===== src/rtl/cnn_pkg.sv =====
// Shared width derivation, sign/zero extension and element packing helpers for the
// convolution kernel engine.
package cnn_pkg;

    function automatic int unsigned m_bw(input int unsigned i_f_bw, input int unsigned w_bw);
        return i_f_bw + w_bw;
    endfunction

    function automatic int unsigned ak_bw(input int unsigned mbw, input int unsigned n_elem);
        return mbw + $clog2(n_elem);
    endfunction

    function automatic int unsigned aci_bw(input int unsigned akbw, input int unsigned ci);
        return akbw + $clog2(ci);
    endfunction

    function automatic int unsigned o_f_bw(input int unsigned acibw);
        return acibw + 1;
    endfunction

    // LSB position of element k in a flat KX*KY vector of bw-wide elements.
    function automatic int unsigned elem_lsb(input int unsigned k, input int unsigned bw);
        return k * bw;
    endfunction

    // Extends the low w bits of v to 64 bits; callers size-cast the result down.
    function automatic logic [63:0] ext(input logic [63:0] v, input int unsigned w,
                                        input bit sgn);
        logic [63:0] mask;
        logic        sign;
        mask = (w >= 64) ? '1 : ((64'd1 << w) - 64'd1);
        sign = sgn && (((v >> (w - 1)) & 64'd1) != 64'd0);
        return (v & mask) | (sign ? ~mask : 64'd0);
    endfunction

endpackage


===== src/rtl/cnn_adder_tree.sv =====
// Registered reduction of N operands; each operand is extended to W_OUT before summing
// so the sum cannot overflow.
module cnn_adder_tree
    import cnn_pkg::*;
#(
    parameter int unsigned N           = 9,
    parameter int unsigned W_IN        = 16,
    parameter int unsigned W_OUT       = 20,
    parameter bit          SIGNED_MODE = 1'b0
) (
    input  logic                clk,
    input  logic                reset_n,
    input  logic                i_en,
    input  logic                i_clr,
    input  logic                i_valid,
    input  logic [N*W_IN-1:0]   i_operands,
    output logic                o_valid,
    output logic [W_OUT-1:0]    o_sum
);

    logic             valid_d, valid_q;
    logic [W_OUT-1:0] sum_d, sum_q;

    always_comb begin
        valid_d = valid_q;
        sum_d   = sum_q;
        if (i_clr) begin
            valid_d = 1'b0;
        end else if (i_en) begin
            valid_d = i_valid;
            sum_d   = '0;
            for (int unsigned k = 0; k < N; k++) begin
                sum_d = sum_d + W_OUT'(ext(64'(i_operands[elem_lsb(k, W_IN) +: W_IN]),
                                           W_IN, SIGNED_MODE));
            end
        end
    end

    always_ff @(posedge clk or negedge reset_n) begin
        if (!reset_n) begin
            valid_q <= 1'b0;
            sum_q   <= '0;
        end else begin
            valid_q <= valid_d;
            sum_q   <= sum_d;
        end
    end

    assign o_valid = valid_q;
    assign o_sum   = sum_q;

endmodule


===== src/rtl/cnn_kernel_ci_acc.sv =====
// Convolution kernel engine: multiply, adder-tree reduce, accumulate over CI channels, add
// bias. Define CNN_KERNEL_RELU_EN to clamp negative signed results to zero.
module cnn_kernel_ci_acc
    import cnn_pkg::*;
#(
    parameter int unsigned CI          = 3,
    parameter int unsigned KX          = 3,
    parameter int unsigned KY          = 3,
    parameter int unsigned I_F_BW      = 8,
    parameter int unsigned W_BW        = 8,
    parameter int unsigned B_BW        = 8,
    parameter bit          SIGNED_MODE = 1'b0,
    localparam int unsigned N_ELEM     = KX * KY,
    localparam int unsigned M_BW       = m_bw(I_F_BW, W_BW),
    localparam int unsigned AK_BW      = ak_bw(M_BW, N_ELEM),
    localparam int unsigned ACI_BW     = aci_bw(AK_BW, CI),
    localparam int unsigned O_F_BW     = o_f_bw(ACI_BW)
) (
    input  logic                     clk,
    input  logic                     reset_n,
    input  logic                     i_soft_reset,
    input  logic                     i_in_valid,
    output logic                     o_in_ready,
    input  logic [N_ELEM*I_F_BW-1:0] i_in_fmap,
    input  logic [N_ELEM*W_BW-1:0]   i_cnn_weight,
    input  logic [B_BW-1:0]          i_cnn_bias,
    output logic                     o_ot_valid,
    input  logic                     i_ot_ready,
    output logic [O_F_BW-1:0]        o_ot_acc
);

    localparam int unsigned CNT_W = (CI > 1) ? $clog2(CI) : 1;

    logic                     en;
    logic                     valid1_d, valid1_q;
    logic [N_ELEM*M_BW-1:0]   mul_d, mul_q;
    logic [B_BW-1:0]          bias1_d, bias1_q, bias2_d, bias2_q;
    logic                     s2_valid;
    logic [AK_BW-1:0]         s2_sum;
    logic [CNT_W-1:0]         ci_cnt_d, ci_cnt_q;
    logic [ACI_BW-1:0]        acc_d, acc_q, acc_base, acc_sum;
    logic                     ot_valid_d, ot_valid_q;
    logic [O_F_BW-1:0]        ot_acc_d, ot_acc_q, result;
    logic                     last, advance;

    assign en         = !ot_valid_q || i_ot_ready;
    assign o_in_ready = en;

    // Operands are extended to M_BW first; the low M_BW bits of the product are then
    // correct for both signed and unsigned modes.
    always_comb begin
        valid1_d = valid1_q;
        mul_d    = mul_q;
        bias1_d  = bias1_q;
        bias2_d  = bias2_q;
        if (i_soft_reset) begin
            valid1_d = 1'b0;
        end else if (en) begin
            valid1_d = i_in_valid;
            bias1_d  = i_cnn_bias;
            bias2_d  = bias1_q;
            for (int unsigned k = 0; k < N_ELEM; k++) begin
                mul_d[elem_lsb(k, M_BW) +: M_BW] =
                    M_BW'(ext(64'(i_in_fmap[elem_lsb(k, I_F_BW) +: I_F_BW]), I_F_BW,
                              SIGNED_MODE)) *
                    M_BW'(ext(64'(i_cnn_weight[elem_lsb(k, W_BW) +: W_BW]), W_BW,
                              SIGNED_MODE));
            end
        end
    end

    cnn_adder_tree #(
        .N           (N_ELEM),
        .W_IN        (M_BW),
        .W_OUT       (AK_BW),
        .SIGNED_MODE (SIGNED_MODE)
    ) u_adder_tree (
        .clk        (clk),
        .reset_n    (reset_n),
        .i_en       (en),
        .i_clr      (i_soft_reset),
        .i_valid    (valid1_q),
        .i_operands (mul_q),
        .o_valid    (s2_valid),
        .o_sum      (s2_sum)
    );

    assign last    = (ci_cnt_q == CNT_W'(CI - 1));
    assign advance = en && s2_valid && !i_soft_reset;

    always_comb begin
        // Channel 0 starts a fresh group, which also covers CI == 1.
        acc_base = (ci_cnt_q == '0) ? '0 : acc_q;
        acc_sum  = acc_base + ACI_BW'(ext(64'(s2_sum), AK_BW, SIGNED_MODE));
        result   = O_F_BW'(ext(64'(acc_sum), ACI_BW, SIGNED_MODE)) +
                   O_F_BW'(ext(64'(bias2_q), B_BW, SIGNED_MODE));
`ifdef CNN_KERNEL_RELU_EN
        if (SIGNED_MODE && result[O_F_BW-1]) begin
            result = '0;
        end
`endif
    end

    always_comb begin
        ci_cnt_d   = ci_cnt_q;
        acc_d      = acc_q;
        ot_valid_d = ot_valid_q;
        ot_acc_d   = ot_acc_q;
        if (i_soft_reset) begin
            ci_cnt_d   = '0;
            ot_valid_d = 1'b0;
        end else if (en) begin
            ot_valid_d = s2_valid && last;
            if (advance) begin
                acc_d    = acc_sum;
                ci_cnt_d = last ? '0 : ci_cnt_q + 1'b1;
                if (last) begin
                    ot_acc_d = result;
                end
            end
        end
    end

    always_ff @(posedge clk or negedge reset_n) begin
        if (!reset_n) begin
            valid1_q   <= 1'b0;
            mul_q      <= '0;
            bias1_q    <= '0;
            bias2_q    <= '0;
            ci_cnt_q   <= '0;
            acc_q      <= '0;
            ot_valid_q <= 1'b0;
            ot_acc_q   <= '0;
        end else begin
            valid1_q   <= valid1_d;
            mul_q      <= mul_d;
            bias1_q    <= bias1_d;
            bias2_q    <= bias2_d;
            ci_cnt_q   <= ci_cnt_d;
            acc_q      <= acc_d;
            ot_valid_q <= ot_valid_d;
            ot_acc_q   <= ot_acc_d;
        end
    end

    assign o_ot_valid = ot_valid_q;
    assign o_ot_acc   = ot_acc_q;

endmodule


===== config.mk =====
export PLATFORM = ihp-sg13g2
export DESIGN_NAME = cnn_kernel_ci_acc
export DESIGN_NICKNAME = d
export VERILOG_FILES = /design/src/rtl/cnn_pkg.sv /design/src/rtl/cnn_adder_tree.sv /design/src/rtl/cnn_kernel_ci_acc.sv
export SDC_FILE = /design/constraint.sdc
export NUM_CORES = 2
export LEC_CHECK = 0
export ABC_AREA = 1
export BUFFER_PORTS_ARGS = -buffer_cell sg13g2_buf_2
export CELL_PAD_IN_SITES_DETAIL_PLACEMENT = 0
export CELL_PAD_IN_SITES_GLOBAL_PLACEMENT = 1
export CORE_MARGIN = 24
export CORE_UTILIZATION = 44
export CTS_CLUSTER_DIAMETER = 30
export DETAILED_ROUTE_END_ITERATION = 12
export HOLD_SLACK_MARGIN = 0.12
export PLACE_DENSITY_LB_ADDON = 0.05
export SYNTH_ARGS = -nofsm -noshare
export SYNTH_HDL_FRONTEND = slang
export SYNTH_SLANG_ARGS = --single-unit

===== constraint.sdc =====
create_clock -name clk -period 3.2 [get_ports clk]
set_input_delay 0.64 -clock clk [delete_from_list [all_inputs] [get_ports clk]]
set_output_delay 0.64 -clock clk [all_outputs]
set_load 0.02 [all_outputs]

After elaboration in Yosys (flattened, before gate mapping)

Cells that the tools add are included.
Widths: inputs -> output; s select.

Register bits after elaboration: 230
Output and inout bits: 25
Logic and storage cells: 56
Input port bits: 157

Multiplexer cells: 11
$add $sub $neg: 11
Multiply operators: 9
Reductions and logical operators: 13
Equality and inequality tests: 1
Bitwise logic cells: 1

Operator list:

| operator            | number |
|---|---|
| $mul 8x8->16        | 9 |
| $add 20x16->20      | 7 |
| $add 22x8->23       | 1 |
| $add 22x20->22      | 1 |
| $mux 22             | 1 |
| $add 16x16->17      | 1 |
| $mux 2              | 4 |
| $mux 1              | 6 |
| $reduce_and 2->1    | 2 |
| $reduce_and 4->1    | 1 |
| $reduce_bool 2->1   | 2 |
| $logic_and 1x1->1   | 3 |
| $reduce_and 3->1    | 1 |
| $add 2x1->2 const B | 1 |
| $eq 2x2->1 const B  | 1 |
| $logic_not 1->1     | 2 |
| $logic_not 2->1     | 1 |
| $logic_or 1x1->1    | 1 |
| $not 1->1           | 1 |

Logic depth before layout (Yosys ltp)

Depth in word-level cells: 8
Depth in mapped cells: 47
Gate-level depth less buffers: 44

Modules after synthesis

Synthesis repeated with hierarchy kept, for this count alone.

Cell total of the unflattened synthesis: 5,461
Area total of the unflattened synthesis: 59,507.1 um^2

Modules (own cells, without submodules):

| module            | seq. area each (um^2) | instances | cells an instance | area each (um^2) |
|---|---|---|---|---|
| cnn_kernel_ci_acc | 10,238.7              | 1         | 4,595             | 50,543.9 |
| cnn_adder_tree    | 1,028.8               | 1         | 866               | 8,963.1 |

Least setup slack after synthesis

No wires, ideal clock.

Path type: flip-flop to flip-flop
Start point: register ci_cnt_q[0]
End point: register ot_acc_q[21] (netlist: o_ot_acc[21])
Cell stages (with the launch flop): 44
Library setup time: 119 ps
Arrival time: 3,198 ps
Slack: -117 ps
Clock period less this slack: 3,317 ps
Buffers on the path: 2
Required time: 3,081 ps
Cells stage by stage: dfrbpq_1 nor2_2 buf_8 nor2_1 and2_1 buf_2 nand2_1 nand2_1 nand2_1 nand2_1 xor2_1 xor2_1 a21o_1 nand2_1 o21ai_1 nand2_1 nand2_1 inv_1 [... 8 more ...] nor2_2 inv_1 nor2_1 inv_1 nor2_1 nor2b_1 nor2b_1 inv_1 nor2_1 inv_1 nor2_1 nand2_2 nor2_1 nand2b_2 nor2_1 nor2_1 nand2_1 nand2_1

Longest elaborated chain between the ends: 4
Elaborated cells on any way between the ends: 6
Classes of those cells: 2 x add/sub; 1 x eq/ne; 1 x mux; 2 x reduce/logical

Ends and longest elaborated chain:

| element                | RTL line                 | source |
|---|---|---|
| start, declared        | cnn_kernel_ci_acc.sv:40  | `logic [CNT_W-1:0] ci_cnt_d, ci_cnt_q;` |
| start signal, assigned | cnn_kernel_ci_acc.sv:139 | `ci_cnt_q <= ci_cnt_d;` |
| $logic_not 2->1        | cnn_kernel_ci_acc.sv:93  | `acc_base = (ci_cnt_q == '0) ? '0 : acc_q;` |
| $mux 22                | cnn_kernel_ci_acc.sv:93  |  |
| $add 22x20->22         | cnn_kernel_ci_acc.sv:94  | `acc_sum = acc_base + ACI_BW'(ext(64'(s2_sum), AK_BW, SIGNED_MODE));` |
| $add 22x8->23          | cnn_kernel_ci_acc.sv:95  | `result = O_F_BW'(ext(64'(acc_sum), ACI_BW, SIGNED_MODE)) +` |
| end signal, assigned   | cnn_kernel_ci_acc.sv:142 | `ot_acc_q <= ot_acc_d;` |
| end, declared          | cnn_kernel_ci_acc.sv:43  | `logic [O_F_BW-1:0] ot_acc_d, ot_acc_q, result;` |

Several ways; a longest one is shown, not always the timed one.
A chain may end at the register's enable or synchronous reset.

Worst setup path after layout

Start point: register mul_q[0]
End point: register u_adder_tree.sum_q[6] (netlist: u_adder_tree.o_sum[6])

Longest elaborated chain between the ends: 8

Ends and longest elaborated chain:

| element                     | RTL line                 | source |
|---|---|---|
| start, declared             | cnn_kernel_ci_acc.sv:36  | `logic [N_ELEM*M_BW-1:0] mul_d, mul_q;` |
| start signal, assigned      | cnn_kernel_ci_acc.sv:136 | `mul_q <= mul_d;` |
| $add 16x16->17              | cnn_adder_tree.sv:33     | `sum_d = sum_d + W_OUT'(ext(64'(i_operands[elem_lsb(k, W_IN) +: W_IN]),` |
| $add 20x16->20 (7 in a row) | cnn_adder_tree.sv:33     |  |
| end signal, assigned        | cnn_adder_tree.sv:45     | `sum_q <= sum_d;` |
| end, declared               | cnn_adder_tree.sv:22     | `logic [W_OUT-1:0] sum_d, sum_q;` |

Every way passes these cells.

==> results.py <==
metrics = {
    "global_routing": {
        "grt_overflow": 0,
        "grt_pass1_wl_um": 191000,
        "track_usage_pct": 9.18,
        "antenna_found_initial": 0,
        "first_global_vias": 32695,
        "grt_max_degree": 17,
    },
    "synthesis": {
        "ys_types": 33,
        "avgSynthCellArea_sq_um": 11.0,
        "synth_xor_area_share_pct": 25.7,
        "synthSimpleGateAreaFrac_pct": 33.1,
        "synthMuxAreaShare_pct": 0.220,
        "synth_comb_area_leader": "simple AND/OR/NAND/NOR gates",
        "synth_area_leaders": "dfrbpq_1 20%, xnor2_1 14%, nand2_1 14%",
        "syn_area_sq_um": 57700,
        "yosys.area.top_type": "dfrbpq_1",
        "synth_warnings": 1,
        "yosysSeqAreaShare_pct": 19.5,
        "synth_compound_area_share_pct": 12.7,
        "syn-num-nets": 5403,
        "synth_cells": 5246,
        "ys_seq_elements": 230,
        "yosys.area.top_type_share_pct": 19.5,
    },
    "cts": {
        "clkLatencyLatePin_ns": 0.33,
        "clock_path_buffers": 3,
        "hold_buffers": 0,
        "cts_buffers": 83,
        "root_buffer": "buf_16",
        "path_clk_slew_ns": 0.02,
        "htreeDepth": 4,
        "cts_tree": "built",
        "cts.sinks": 230,
    },
    "run": {
        "drv_cap": 0,
    },
    "drt": {
        "drtIter0Drc": 1078,
        "first_pass_iters": 5,
        "vias": 32327,
        "drc": 0,
        "ant_nets": 0,
        "via_per_inst": 5.12,
        "routed_wl_um": 120000,
        "drt-wirelength-per-cell_um": 19.0,
    },
    "layout": {
        "final_cells": 6309,
        "diodes": 0,
        "drive_gt1_share_pct": 8.62,
        "area_delta_synth_final_pct": 21.5,
        "seqCellArea_sq_um": 11300,
        "nFillCells": 7979,
        "final_area_sq_um": 70100,
        "nets": 6411,
        "multiInputGateArea_sq_um": 41900,
    },
    "critical_path": {
        "worstPathArrival_ns": 3.74,
        "worstSetupEndpointType": "flop",
        "crit_top_cell": "buf_1",
        "rrSetupSlack_ns": -0.35,
        "critPathSlowestCell": "xor2_1",
        "worst-setup-path-type": "flop to flop",
        "r2r_cells": 40,
        "r2r_start": "mul_q[0]",
        "crit_required_ns": 3.39,
        "r2r_end": "u_adder_tree.o_sum[6]",
        "startpoint_type": "flop",
        "path_max_fanout": 4,
        "max_stage_delay_ns": 0.19,
    },
    "timing": {
        "tightest_slew_ns": 0.351,
        "rsz0062_at_grt": "true",
        "fanout_violations": 1,
        "setup_violations": 11,
        "drv_slew": 0,
        "period_share_pct": 111,
        "skew_ns": 0.0136,
        "fin_ws_ns": -0.351,
        "fmax_mhz": 282,
        "period_needed_ns": 3.55,
        "relSlewSlack_pct": 86.0,
        "finalHoldViolCount": 0,
    },
    "min_path": {
        "hold_class": "flop to flop",
        "hold_end": "o_ot_acc[22]",
        "min_path_cells": 2,
        "hp-start": "o_ot_acc[22]",
    },
    "floorplanning": {
        "fp.dieH_um": 410,
        "row_count": 95,
        "die_x_um": 410,
        "start_util_pct": 44.4,
        "tap_cells": 0,
        "coreArea_sq_um": 130000,
        "die_area_sq_um": 168000,
        "ios": 182,
    },
    "placement": {
        "io_buffers": 181,
        "routabilityCongestion": 0.500,
        "placed_cell_area_sq_um": 63900,
        "pre_cts_ws_ns": -0.220,
        "hpwl_um": 101000,
        "placed_cells": 6057,
    },
    "run_status": {
        "status": "complete, but fails checks",
        "violations": "max-fanout violations, negative setup slack",
    },
}
[cells in the final DEF, fill, tap and decap left out, types with 8 or more instances in the layout]
master / n
xor2_1: 457
and2_1: 78
a21oi_1: 483
nand2b_1: 159
a22oi_1: 45
buf_8: 10
buf_4: 8
a21oi_2: 32
o21ai_1: 155
dfrbpq_1: 226
nor2b_2: 10
a21o_1: 61
inv_1: 584
or2_1: 36
buf_2: 213
xnor2_1: 565
nor2_2: 24
nor2_1: 462
buf_1: 934
nand2_2: 106
nand2_1: 1049
nand3b_1: 25
nand3_1: 246
buf_16: 99
nor2b_1: 162
inv_2: 27
nor3_1: 20
[what timing repair did]
item,4_1_cts,5_1_grt
hold endpoints to repair,0,0
pin swaps,70,109
setup buffers,80,41
setup endpoints to repair,11,33
resized for setup,49,85
[worst max-delay path: cells and delay by family, from the launching register on]
family                 cells  cell delay [ns]
AO/OA/AOI/OAI              3             0.32
AND/OR/NAND/NOR           17             1.29
flip-flops                 1             0.18
buffers and inverters     19             1.42
XOR/XNOR                   1             0.19
[stage by stage]
| stage | hold slack (ns) | TNS (ns) | utilization, % |
|---|---|---|---|
| after floorplan | 0.267 | -0.0189 | - |
| after global placement | 0.282 | -0.897 | 49.2 |
| after detailed placement | 0.286 | -2.45 | 49.2 |
| after CTS | 0.293 | -1.02 | 53.5 |
| after global routing | 0.311 | -7.44 | 54.0 |
| final | 0.287 | -2.45 | 54.0 |
[logic make-up after synthesis]
family / count (synthesis)
AO/OA/AOI/OAI: 776
XOR/XNOR: 1022
buffers and inverters: 816
flip-flops: 230
multiplexers: 7
AND/OR/NAND/NOR: 2395
[metal layers]
metal / track usage, % / wire [um] / vias to the layer above
Metal2: 21.4 / 64000 / 13565
Metal1: - / - / 18463
Metal4: 0.0926 / 1710 / 0
Metal3: 15.7 / 54100 / 299
Metal5: 0 / 0 / -
[final cells by class]
type,instances,area share (%)
timing repair buffer,1156,12.6
inverter,583,4.57
clock buffer,108,6.70
multi-input combinational,4200,59.7
clock inverter,32,0.305
sequential,230,16.1
[Yosys cell counts, drive strengths merged]
library cell / number
nand2: 1155
inv: 583
xnor2: 565
a21oi: 515
nor2: 486
xor2: 457
nand3: 246
buf: 233
dfrbpq: 230
nor2b: 172
nand2b: 165
o21ai: 155
and2: 78
a21o: 61
a22oi: 45
or2: 36
nand3b: 25
nor3: 21
mux2: 7
and3: 4
nor4: 4
nand4: 3
[how the worst max path moves through the flow]
stage | slack (ns) | from | depth (start not counted) | to
6_report | -0.35 | mul_q[0] | 40 | u_adder_tree.o_sum[6]
5_1_grt | -0.68 | mul_q[0] | 40 | u_adder_tree.o_sum[6]
4_1_cts | -0.15 | mul_q[0] | 39 | u_adder_tree.o_sum[17]
3_5_place_dp | -0.22 | mul_q[1] | 38 | u_adder_tree.o_sum[17]
3_3_place_gp | -0.1 | i_in_fmap[17] | 23 | mul_q[47]
2_1_floorplan | -0.02 | mul_q[1] | 39 | u_adder_tree.o_sum[18]
[flip-flops by register name, summed over array words and instances (netlist names), 2 cells and up]
register / cells
mul_q: 144
o_ot_acc: 23
acc_q: 22
u_adder_tree.o_sum: 20
bias1_q: 8
bias2_q: 8
ci_cnt_q: 2
Power is not shown: default switching activity piles up to over one toggle a cycle in this logic, so the estimate is an artifact.
